`src/rtl/multicycle_control.sv`:
```
// Multicycle datapath controller: Moore FSM sequencing fetch/decode/execute
// for lw, sw, R-type, beq, j and addi, with a sticky illegal-opcode flag.
//
// state  | meaning
// -------+-------------------------------------------------------------
// FETCH  | read instruction into IR, PC <= PC + 4
// DECODE | read registers, precompute branch target
// MEMADR | compute load/store address (base + imm)
// MEMRD  | read data memory at computed address
// MEMWB  | write loaded word to rt
// MEMWR  | write rt to data memory
// EXEC   | R-type ALU operation
// RWB    | write ALU result to rd
// BEQ    | compare, load branch target into PC when Zero
// JUMP   | load jump target into PC
// ADDIEX | addi ALU operation (rs + imm)
// ADDIWB | write addi result to rt

module multicycle_control #(
    parameter int STATE_W = 4
) (
    input  logic               clk,
    input  logic               rst,
    input  logic [5:0]         Opcode,
    input  logic               Zero,
    output logic               PC_En,
    output logic               IorD,
    output logic               MemRead,
    output logic               MemWrite,
    output logic               IRWrite,
    output logic               MemToReg,
    output logic               RegDst,
    output logic               RegWrite,
    output logic               ALUSrcA,
    output logic [1:0]         ALUSrcB,
    output logic [1:0]         ALUOp,
    output logic [1:0]         PCSource,
    output logic [STATE_W-1:0] State,
    output logic               Illegal
);

    localparam logic [5:0] OP_RTYPE = 6'b000000;
    localparam logic [5:0] OP_J     = 6'b000010;
    localparam logic [5:0] OP_BEQ   = 6'b000100;
    localparam logic [5:0] OP_ADDI  = 6'b001000;
    localparam logic [5:0] OP_LW    = 6'b100011;
    localparam logic [5:0] OP_SW    = 6'b101011;

    typedef enum logic [3:0] {
        S_FETCH  = 4'd0,
        S_DECODE = 4'd1,
        S_MEMADR = 4'd2,
        S_MEMRD  = 4'd3,
        S_MEMWB  = 4'd4,
        S_MEMWR  = 4'd5,
        S_EXEC   = 4'd6,
        S_RWB    = 4'd7,
        S_BEQ    = 4'd8,
        S_JUMP   = 4'd9,
        S_ADDIEX = 4'd10,
        S_ADDIWB = 4'd11
    } state_t;

    typedef struct packed {
        logic       iord;
        logic       memread;
        logic       memwrite;
        logic       irwrite;
        logic       memtoreg;
        logic       regdst;
        logic       regwrite;
        logic       alusrca;
        logic [1:0] alusrcb;
        logic [1:0] aluop;
        logic [1:0] pcsource;
        logic       pcen;
    } ctrl_t;

    state_t state;
    state_t nxt_state;
    ctrl_t  ctrl;
    logic   illegal_q;

    function automatic ctrl_t decode(input state_t s);
        ctrl_t c;
        c = '0;
        case (s)
            S_FETCH: begin
                c.memread  = 1'b1;
                c.irwrite  = 1'b1;
                c.alusrcb  = 2'b01;
                c.pcen     = 1'b1;
            end
            S_DECODE: c.alusrcb = 2'b11;
            S_MEMADR, S_ADDIEX: begin
                c.alusrca  = 1'b1;
                c.alusrcb  = 2'b10;
            end
            S_MEMRD: begin
                c.memread  = 1'b1;
                c.iord     = 1'b1;
            end
            S_MEMWB: begin
                c.memtoreg = 1'b1;
                c.regwrite = 1'b1;
            end
            S_MEMWR: begin
                c.memwrite = 1'b1;
                c.iord     = 1'b1;
            end
            S_EXEC: begin
                c.alusrca  = 1'b1;
                c.aluop    = 2'b10;
            end
            S_RWB: begin
                c.regdst   = 1'b1;
                c.regwrite = 1'b1;
            end
            S_BEQ: begin
                c.alusrca  = 1'b1;
                c.aluop    = 2'b01;
                c.pcsource = 2'b01;
            end
            S_JUMP: begin
                c.pcsource = 2'b10;
                c.pcen     = 1'b1;
            end
            S_ADDIWB: c.regwrite = 1'b1;
            default: c = '0;
        endcase
        return c;
    endfunction

    // Opcode only matters in DECODE and MEMADR; anything but sw in MEMADR is treated as lw.
    always_comb begin
        nxt_state = S_FETCH;
        case (state)
            S_FETCH: nxt_state = S_DECODE;
            S_DECODE: begin
                case (Opcode)
                    OP_LW, OP_SW: nxt_state = S_MEMADR;
                    OP_RTYPE:     nxt_state = S_EXEC;
                    OP_BEQ:       nxt_state = S_BEQ;
                    OP_J:         nxt_state = S_JUMP;
                    OP_ADDI:      nxt_state = S_ADDIEX;
                    default:      nxt_state = S_FETCH;
                endcase
            end
            S_MEMADR: nxt_state = (Opcode == OP_SW) ? S_MEMWR : S_MEMRD;
            S_MEMRD:  nxt_state = S_MEMWB;
            S_EXEC:   nxt_state = S_RWB;
            S_ADDIEX: nxt_state = S_ADDIWB;
            default:  nxt_state = S_FETCH;
        endcase
    end

    // Outputs are registered from the next state so they always track the state register.
    always_ff @(posedge clk) begin
        if (rst) begin
            state     <= S_FETCH;
            ctrl      <= decode(S_FETCH);
            illegal_q <= 1'b0;
        end else begin
            state <= nxt_state;
            ctrl  <= decode(nxt_state);
            if (state == S_DECODE && nxt_state == S_FETCH)
                illegal_q <= 1'b1;
        end
    end

    assign PC_En    = ctrl.pcen | ((state == S_BEQ) & Zero);
    assign IorD     = ctrl.iord;
    assign MemRead  = ctrl.memread;
    assign MemWrite = ctrl.memwrite;
    assign IRWrite  = ctrl.irwrite;
    assign MemToReg = ctrl.memtoreg;
    assign RegDst   = ctrl.regdst;
    assign RegWrite = ctrl.regwrite;
    assign ALUSrcA  = ctrl.alusrca;
    assign ALUSrcB  = ctrl.alusrcb;
    assign ALUOp    = ctrl.aluop;
    assign PCSource = ctrl.pcsource;
    assign State    = STATE_W'(state);
    assign Illegal  = illegal_q;

endmodule

```
`config.mk`:
```
export PLATFORM = asap7
export DESIGN_NAME = multicycle_control
export DESIGN_NICKNAME = d
export VERILOG_FILES = /design/src/rtl/multicycle_control.sv
export SDC_FILE = /design/constraint.sdc
export NUM_CORES = 1
export LEC_CHECK = 0
export BUFFER_PORTS_ARGS = -buffer_cell BUFx2_ASAP7_75t_R
export CORE_MARGIN = 1
export CORE_UTILIZATION = 45
export CORNER = TC
export CTS_CLUSTER_DIAMETER = 40
export DETAILED_ROUTE_END_ITERATION = 12
export PLACE_DENSITY_LB_ADDON = 0.3
export SLEW_MARGIN = 20
export SYNTH_ARGS = -nofsm -noshare
export SYNTH_HDL_FRONTEND = slang
export SYNTH_SLANG_ARGS = --single-unit
```
`constraint.sdc`:
```
# times in ps, capacitances in fF
create_clock -name clk -period 440 [get_ports clk]
set_input_delay 44 -clock clk [delete_from_list [all_inputs] [get_ports clk]]
set_output_delay 44 -clock clk [all_outputs]
set_load 5 [all_outputs]
```
==> results of run 1 <==
-- stage by stage --
| step | std cells | hold slack [ps] |
|---|---|---|
| floorplan | 125 | 43.2 |
| global placement | 184 | 65.5 |
| detailed placement | 184 | 64.0 |
| CTS | 188 | 19.5 |
| global route | 188 | 17.5 |
| finish | 188 | 18.3 |
-- cells in the mapped netlist (all sizes together), types with 2 or more instances --
| master | n | area (sq um) |
|---|---|---|
| INV | 27 | 1.25 |
| DFFHQN | 20 | 5.83 |
| BUF | 11 | 1.06 |
| AND3 | 8 | 0.700 |
| AND2 | 7 | 0.671 |
| AO21 | 7 | 0.612 |
| NOR2 | 7 | 0.671 |
| OR3 | 5 | 0.452 |
| NAND2 | 4 | 0.408 |
| OR4 | 4 | 0.423 |
| AND4 | 3 | 0.335 |
| OA21 | 3 | 0.306 |
| AOI21 | 2 | 0.233 |
| OR2 | 2 | 0.175 |
| OR5 | 2 | 0.233 |
| XOR2 | 2 | 0.321 |
-- layout make-up --
cell class / count / area share
Sequential cell: 20 / 0.324
Tap cell: 42 / 0.0681
Timing Repair Buffer: 28 / 0.113
Clock inverter: 1 / 0.00405
Multi-Input combinational cell: 67 / 0.408
Clock buffer: 3 / 0.0122
Inverter: 27 / 0.0697
-- worst register-to-register path, stage delays in order (launching register included) --
cell and delay, ps:
DFFHQNx1 87, NAND2x2 34, OR3x2 29, OA21x2 31, AND4x2 43, AO221x2 30
-- logic make-up (layout without fill, tap and decap cells) --
group,after synthesis,in the layout,synth area share
compound gates,20,20,0.151
xor+xnor,3,3,0.0310
buf+inv,38,59,0.150
flops,20,20,0.376
simple gates,44,44,0.292
-- registers in the layout (all words and copies together) (netlist names), 2 cells and up --
| name | count |
|---|---|
| State | 4 |
| ALUOp | 2 |
| ALUSrcB | 2 |
| PCSource | 2 |
-- routing by layer --
| layer | wire length, um | vias up | track usage |
|---|---|---|---|
| M1 | - | 446 | - |
| M2 | 90 | 570 | 0.107 |
| M3 | 130 | 45 | 0.117 |
| M4 | 22 | 17 | 0.0215 |
| M5 | 16 | 0 | 0.0310 |
| M6 | 0 | 0 | 0 |
| M7 | 0 | - | 0 |
-- how the worst max path moves through the flow --
stage | cells after the start | endpoint | from | slack [ps]
after floorplan | 6 | MemRead$_SDFF_PP1_ | State[0]$_SDFF_PP0_ | 204
after global placement | 5 | MemRead$_SDFF_PP1_ | State[3]$_SDFF_PP0_ | 181
after detailed placement | 5 | MemRead$_SDFF_PP1_ | State[2]$_SDFF_PP0_ | 177
after CTS | 4 | PC_En | State[3]$_SDFF_PP0_ | 149
after global routing | 4 | PC_En | State[3]$_SDFF_PP0_ | 140
final | 4 | PC_En | State[3]$_SDFF_PP0_ | 149
-- power groups by stage --
| stage | sequential, mW | combinational [mW] | clock [mW] |
|---|---|---|---|
| 2_1_floorplan | 0.0581 | 0.0143 | 0 |
| 6_report | 0.0566 | 0.0178 | 0.0252 |
| 4_1_cts | 0.0566 | 0.0178 | 0.0252 |
| 5_1_grt | 0.0567 | 0.0186 | 0.0269 |
| 3_5_place_dp | 0.0590 | 0.0178 | 0 |
| 3_3_place_gp | 0.0590 | 0.0177 | 0 |
==> impl_metrics.json, run 1 <==
{
  "status": "completed",
  "io_buffer_count": 28,
  "tightest_slew_ps": 88.6,
  "drt_pass1_iterations": 2,
  "cts-root-buf": "BUFx2",
  "fin_util": 0.544,
  "critPathLaunchType": "flip-flop",
  "slowest_delay_ps": 87,
  "clk_latency_ps": 47,
  "cts_buffers": 3,
  "post-cts-setup-buffers": 0,
  "die_x_um": 7.87,
  "drcViolationCount": 0,
  "fin_crit_ps": 291,
  "hold_buffers": 0,
  "switching_share": 0.290,
  "critPathCaptureType": "output pin",
  "vias": 1078,
  "syn_inst": 125,
  "synthesis.nets": 134,
  "ys_ff_latch": 20,
  "yosysWarnings": 1,
  "reg2reg_from": "State[3]$_SDFF_PP0_",
  "combPwrFrac": 0.178,
  "drive_gt1_frac": 0.425,
  "drt_wl_total_um": 259,
  "multiInputGateArea_sq_um": 7.35,
  "crit_arrival_ps": 247,
  "nFillCells": 184,
  "cp_top_family": "flip-flops",
  "synth_ff_type": "DFFHQNx1",
  "hold_class": "input pin to flip-flop",
  "grt-ovfl-total": 0,
  "dpl-instance-area_sq_um": 17.7,
  "crit_buf_inv": 2,
  "antenna_cells": 0,
  "synth_cell_types": 37,
  "final_common_cell": "BUFx2",
  "fmax_mhz": 3440,
  "grt_pass1_wl_um": 438,
  "hpwl_um": 215,
  "min-delay-start": "Opcode[2]",
  "most-common-layout-cells": "BUFx2 (31), INVx1 (24), DFFHQNx1 (20), AND3x1 (8), AO21x1 (7)",
  "path_cells": "INVx1, AND4x2, AO21x1, BUFx2",
  "skew_ps": 3.65,
  "worst-r2r-setup-slack_ps": 175,
  "core.rowCount": 21,
  "holdPathEnd": "ALUOp[1]$_SDFF_PP0_",
  "required_ps": 396,
  "crit_type": "flip-flop to output pin",
  "gp_congestion": 0.472,
  "setup_viol": 0,
  "switchingPower_mw": 0.0289,
  "p_leak_nw": 16.0,
  "cts_tree": "done",
  "p_clk_frac": 0.253,
  "finalCritPeriodShare": 0.661,
  "relSlewSlack": 0.723,
  "die_h_um": 7.87,
  "reg2reg_to": "MemRead$_SDFF_PP1_",
  "htree_num_levels": 1,
  "rr_worst_depth": 5,
  "clock_path_buffers": 2,
  "nNetsFinal": 156,
  "coreArea_sq_um": 33.1,
  "grt_pass1_vias": 1050,
  "fin_tns_setup_ps": 0,
  "pwr_density_cell_nw_per_um2": 5530,
  "ios": 29,
  "async_flop_share": 0,
  "power_mw": 0.0995,
  "grt_max_degree": 13,
  "pre_cts_ws_ps": 177,
  "rsz0062_at_grt": "no",
  "seqPwrFrac": 0.569,
  "drt_first_iter_violations": 32,
  "ys_seq_area_frac": 0.376,
  "ant_nets": 0,
  "avgSynthCellArea_sq_um": 0.124,
  "max-vdd-ir-drop_uv": 3890,
  "drv_slew": 0,
  "maxCapViolations": 0,
  "syn2layout_area_growth_pct": 16.1,
  "grt_usage": 0.0562,
  "min_path_cells": 3,
  "synth_area_sq_um": 15.5,
  "cts_resized": 0,
  "power.internal_mw": 0.0707,
  "start_util": 0.469,
  "vias_per_cell": 5.73,
  "wl_per_cell_um": 1.38,
  "critPathSlowestCell": "DFFHQNx1",
  "report.final.hold_viol_count": 0,
  "clk_pin_slew_ps": 35,
  "finalInstanceArea_sq_um": 18.0,
  "fin_ws_ps": 149,
  "critPathMaxFanout": 8,
  "die_area_sq_um": 61.9,
  "cts_sinks": 20,
  "seqCellArea_sq_um": 5.83
}
Power figures use the tool's default switching activity.
==> inputs of run 2 (changes only) <==
- ABC_AREA: not set -> 1
- clock period: 440 -> 270 ps (I/O delays scaled with it)
==> run 2 against run 1 <==
Critical path depth stayed put. Register-to-register slack got worse by 160 ps. First-iteration DRC count decreased by 44%. Global-route usage down 0.50 points. Clock skew rose by 1.1 ps.
==> impl_metrics.json, run 2 <==
{
  "status": "completed",
  "synth_top_area_frac": 0.375,
  "clk_pin_slew_ps": 37,
  "final_common_cell": "BUFx2",
  "cts_sinks": 20,
  "grt_usage": 0.0512,
  "drv_slew": 0,
  "htree_num_levels": 1,
  "synth_most_common_cell": "INVx1",
  "maxCapViolations": 0,
  "ys_seq_area_frac": 0.375,
  "fin_crit_ps": 261,
  "die_h_um": 7.88,
  "rr_worst_depth": 9,
  "reg2reg_from": "State[3]$_SDFF_PP0_",
  "drt_first_iter_violations": 18,
  "critPathLaunchType": "flip-flop",
  "die_area_sq_um": 62.1,
  "crit_type": "flip-flop to output pin",
  "cts-root-buf": "BUFx2",
  "finalCritPeriodShare": 0.965,
  "yosysWarnings": 1,
  "nFillCells": 184,
  "vias": 961,
  "vias_per_cell": 4.85,
  "ys_top_cells_by_area": "DFFHQNx1 (37%), NAND2x2 (7.5%), NOR2x1 (7.3%)",
  "nNetsFinal": 166,
  "worst-r2r-setup-slack_ps": 12,
  "start_util": 0.470,
  "skew_ps": 4.78,
  "grt_pass1_vias": 946,
  "drive_gt1_frac": 0.474,
  "core.rowCount": 21,
  "ant_nets": 0,
  "most-common-layout-cells": "BUFx2 (32), INVx1 (24), DFFHQNx1 (18), NOR2x1 (13), AND2x2 (10)",
  "ios": 29,
  "required_ps": 243,
  "cp-startpoint": "State[1]$_SDFF_PP0_",
  "synth_area_sq_um": 15.6,
  "setup_viol": 0,
  "relSlewSlack": 0.639,
  "finalInstanceArea_sq_um": 19.0,
  "grt_max_degree": 14,
  "p_leak_nw": 17.8,
  "synthesis.nets": 136,
  "tightest_slew_ps": 115,
  "reg2reg_to": "ctrl[0]$_SDFF_PP1_",
  "critPathMaxFanout": 3,
  "cts_buffers": 3,
  "synthTopCellsByCount": "INVx1 (24), DFFHQNx1 (20), NOR2x1 (13), AND2x2 (10), NAND2x2 (8)",
  "drt_wl_total_um": 228,
  "dpl-instance-area_sq_um": 18.5,
  "ys_ff_latch": 20,
  "pwr_density_cell_nw_per_um2": 8540,
  "fmax_mhz": 3840,
  "clock_path_buffers": 2,
  "max-vdd-ir-drop_uv": 5820,
  "hold_ws_ps": 2.78,
  "syn2layout_area_growth_pct": 22.3,
  "grt-ovfl-total": 0,
  "crit_arrival_ps": 234,
  "critPathCaptureType": "output pin",
  "grt_pass1_wl_um": 400,
  "avgSynthCellArea_sq_um": 0.122,
  "gp_congestion": 0.463,
  "async_flop_share": 0,
  "holdPathEnd": "Illegal$_SDFFE_PP0P_",
  "syn_inst": 127,
  "drcViolationCount": 0,
  "hpwl_um": 204,
  "antenna_cells": 0,
  "largest_reg_flops": 4,
  "synth_ff_type": "DFFHQNx1",
  "io_buffer_count": 28,
  "min-delay-start": "rst",
  "cts_tree": "done",
  "rsz0062_at_grt": "no",
  "synth_cell_types": 23,
  "coreArea_sq_um": 33.1,
  "fin_tns_setup_ps": 0,
  "drt_pass1_iterations": 2,
  "yosys.area.top_type": "DFFHQNx1",
  "wl_per_cell_um": 1.15,
  "clk_latency_ps": 47,
  "min_path_cells": 3,
  "report.final.hold_viol_count": 0,
  "die_x_um": 7.88,
  "hold_class": "input pin to flip-flop"
}
run 2: cell types whose count changed after synthesis, moves of 4 or more:
cell	before	now
NAND2x2	1	8
NOR2x1	6	13
NAND3x1	0	6
AO21x1	7	2
AND2x2	6	10
AOI21x1	2	6
OR3x1	4	0
run 2: cell families after synthesis:
group,Yosys count,synth area share
adders and majority gates,1,0.00843
and+or+nand+nor,52,0.371
DFF,20,0.375
buffers and inverters,39,0.138
xor gates and xnor gates,1,0.0103
AOI/OAI and AO/OA,14,0.0975
run 2: routing by layer:
| layer | global-route usage | part of all wire | routed length (um) |
|---|---|---|---|
| M2 | 0.112 | 0.42 | 95 |
| M3 | 0.0995 | 0.45 | 102 |
| M6 | 0 | 0 | 0 |
| M4 | 0.0153 | 0.070 | 16 |
| M5 | 0.0259 | 0.057 | 13 |
| M7 | 0 | 0 | 0 |
run 2: worst max-delay path, cell delays in order (launching register included):
cell,delay [ps]
DFFHQNx1,84
BUFx3,32
AND3x1,24
AO21x1,18
BUFx2,27
run 2: power breakdown:
part / switching [mW] / internal [mW] / total, mW
Combinational: 0.0188 / 0.0113 / 0.0301
Clock: 0.0280 / 0.0131 / 0.0411
Sequential: 0.00161 / 0.0897 / 0.0913
run 2: layout make-up:
class	count	area (sq um)	share of cell area
Multi-Input combinational cell	68	7.58	0.398
Sequential cell	20	5.86	0.308
Timing Repair Buffer	32	2.43	0.128
Inverter	32	1.63	0.0858
Tap cell	42	1.22	0.0644
Clock buffer	3	0.219	0.0115
Clock inverter	1	0.0729	0.00383
run 2: timing repair:
action,4_1_cts,5_1_grt
setup buffers,0,1
setup endpoints to repair,0,3
endpoints found under the hold margin,2,0
hold buffers,1,0
gates resized for setup,0,2
run 2: how the worst max path moves through the flow:
stage                     slack (ps)                  to  depth (start not counted)
final                              9               PC_En                          4
after global routing             0.2  ctrl[0]$_SDFF_PP1_                          9
after CTS                          6  MemRead$_SDFF_PP1_                          9
after detailed placement          13  MemRead$_SDFF_PP1_                          9
after global placement            17  MemRead$_SDFF_PP1_                          9
after floorplan                   13  ctrl[0]$_SDFF_PP1_                          8
run 2: stage by stage:
| step | power [mW] | std cells | utilization | setup WS [ps] |
|---|---|---|---|---|
| finish | 0.163 | 198 | 0.575 | 9.38 |
| global route | 0.167 | 198 | 0.575 | 0.170 |
| CTS | 0.163 | 197 | 0.570 | 5.82 |
| detailed placement | 0.125 | 192 | 0.559 | 12.9 |
| global placement | 0.125 | 192 | 0.559 | 16.7 |
| floorplan | 0.118 | 127 | - | 12.6 |
==> inputs of run 3 (changes only) <==
- CORE_MARGIN: 1 -> not set
- clock period: 270 -> 220 ps (I/O delays scaled with it)
==> run 3 against run 2 <==
The run now ends with setup timing unresolved. Cell area increased by 9.2%. Via count rose by 8.6%. Worst hold slack gained 7.5 ps. Critical path depth up 5. Total power rose by 26%. Combinational power grew 41%. Final cell count is 8.1% higher.
==> impl_metrics.json, run 3 (synthesis results as in run 2) <==
{
  "status": "finished, violations left",
  "violations": "setup timing",
  "hold_class": "input pin to flip-flop",
  "coreArea_sq_um": 33.1,
  "pwr_density_cell_nw_per_um2": 9840,
  "finalCritPeriodShare": 1.15,
  "clock_path_buffers": 2,
  "start_util": 0.470,
  "crit_type": "flip-flop to flip-flop",
  "nNetsFinal": 182,
  "finalInstanceArea_sq_um": 20.8,
  "critPathCaptureType": "flip-flop",
  "p_clk_frac": 0.244,
  "drv_slew": 0,
  "die_x_um": 7.88,
  "fin_ws_ps": -33.1,
  "drt_pass1_iterations": 2,
  "drt-m2-wl_um": 93,
  "max-vdd-ir-drop_uv": 7620,
  "power.internal_mw": 0.144,
  "combPwrFrac": 0.207,
  "drcViolationCount": 0,
  "vias": 1044,
  "power_mw": 0.204,
  "ios": 29,
  "cts_tree": "done",
  "setup_viol": 12,
  "cts_sinks": 20,
  "dpl-instance-area_sq_um": 19.8,
  "dp.cells": 206,
  "largest_reg_flops": 4,
  "cp_top_family": "simple AND/OR/NAND/NOR gates",
  "dr_wl_m3_um": 119,
  "ant_nets": 0,
  "grt_pass1_wl_um": 440,
  "grt_max_degree": 13,
  "wl_per_cell_um": 1.16,
  "grt_pass1_vias": 1085,
  "switching_share": 0.294,
  "vias_per_cell": 4.88,
  "final-instance-count-excl-fill": 214,
  "slowest_delay_ps": 79,
  "pre_cts_ws_ps": -30.1,
  "report.final.hold_viol_count": 0,
  "cts-root-buf": "BUFx2",
  "routed-wl-m4_um": 22,
  "drive_gt1_frac": 0.535,
  "fin_crit_ps": 253,
  "path_cells": "NAND2x2, INVx4, NAND2x2, INVx3, AOI21x1, NAND2x2, NOR2x2, NAND2x2, NAND3x1",
  "final_common_cell": "BUFx2",
  "hold_ws_ps": 10.3,
  "p_leak_nw": 21.2,
  "most-common-layout-cells": "BUFx2 (31), INVx1 (24), DFFHQNx1 (17), BUFx3 (17), NOR2x1 (13)",
  "switchingPower_mw": 0.0602,
  "cts_buffers": 3,
  "htree_num_levels": 1,
  "fmax_mhz": 3950,
  "die_h_um": 7.88,
  "cpMostUsedCell": "NAND2x2",
  "fin_tns_setup_ps": -272,
  "fin_util": 0.628,
  "core.rowCount": 21,
  "rsz0062_at_grt": "yes",
  "gp_congestion": 0.479,
  "grt-ovfl-total": 0,
  "drt_wl_total_um": 248,
  "tightest_slew_ps": 54.9,
  "seqPwrFrac": 0.550,
  "hpwl_um": 219,
  "critPathMaxFanout": 4,
  "syn2layout_area_growth_pct": 33.6,
  "io_buffer_count": 28,
  "required_ps": 253,
  "critPathSlowestCell": "DFFHQNx2",
  "grt_usage": 0.0572,
  "die_area_sq_um": 62.1,
  "skew_ps": 4.03,
  "drt_first_iter_violations": 24,
  "crit_arrival_ps": 287,
  "antenna_cells": 0,
  "relSlewSlack": 0.828,
  "clk_pin_slew_ps": 35,
  "crit_buf_inv": 2,
  "nFillCells": 179,
  "clk_latency_ps": 47,
  "critPathLaunchType": "flip-flop",
  "maxCapViolations": 0
}
==> run 3: routing by layer <==
metal	GRT usage	part of all wire	vias to the layer above
M1	-	-	460
M2	0.114	0.38	519
M3	0.119	0.48	50
M4	0.0243	0.089	15
M5	0.0238	0.048	0
M6	0	0	0
M7	0	0	-
==> run 3: worst register-to-register path, stage by stage, from the launching register on <==
cell      delay (ps)
DFFHQNx2          79
NAND2x2           26
INVx4             13
NAND2x2           20
INVx3             16
AOI21x1           19
NAND2x2           17
NOR2x2            20
NAND2x2           15
NAND3x1           14
==> run 3: power groups by stage <==
stage	Sequential, mW	Combinational (mW)	Clock (mW)
6_report	0.112	0.0423	0.0498
5_1_grt	0.113	0.0443	0.0541
4_1_cts	0.112	0.0414	0.0510
3_5_place_dp	0.117	0.0398	0
3_3_place_gp	0.117	0.0394	0
2_1_floorplan	0.117	0.0271	0
==> run 3: worst paths after layout <==
kind                        start               endpoint  slack [ps]  cells past startpoint
min reg2reg  Illegal$_SDFFE_PP0P_   Illegal$_SDFFE_PP0P_          51                      1
min                           rst  ALUSrcB[0]$_SDFF_PP1_          10                      3
max           State[3]$_SDFF_PP0_     MemRead$_SDFF_PP1_         -33                      9
max reg2reg   State[3]$_SDFF_PP0_     MemRead$_SDFF_PP1_         -33                      9
==> run 3: final cells by class <==
| type | count | area [sq um] | area share |
|---|---|---|---|
| clock buffers | 3 | 0.219 | 0.0105 |
| inverters | 32 | 1.65 | 0.0793 |
| repair buffers | 48 | 3.97 | 0.191 |
| flip-flops and latches | 20 | 5.88 | 0.283 |
| multi-input cells | 68 | 7.77 | 0.374 |
| well taps | 42 | 1.22 | 0.0589 |
| clock inverters | 1 | 0.0729 | 0.00351 |
==> run 3: what timing repair did <==
action	4_1_cts	5_1_grt
endpoints found under the setup margin	12	16
hold buffers	2	0
resized for setup	3	3
pin swaps	5	11
setup buffers	2	1
hold endpoints to repair	2	0
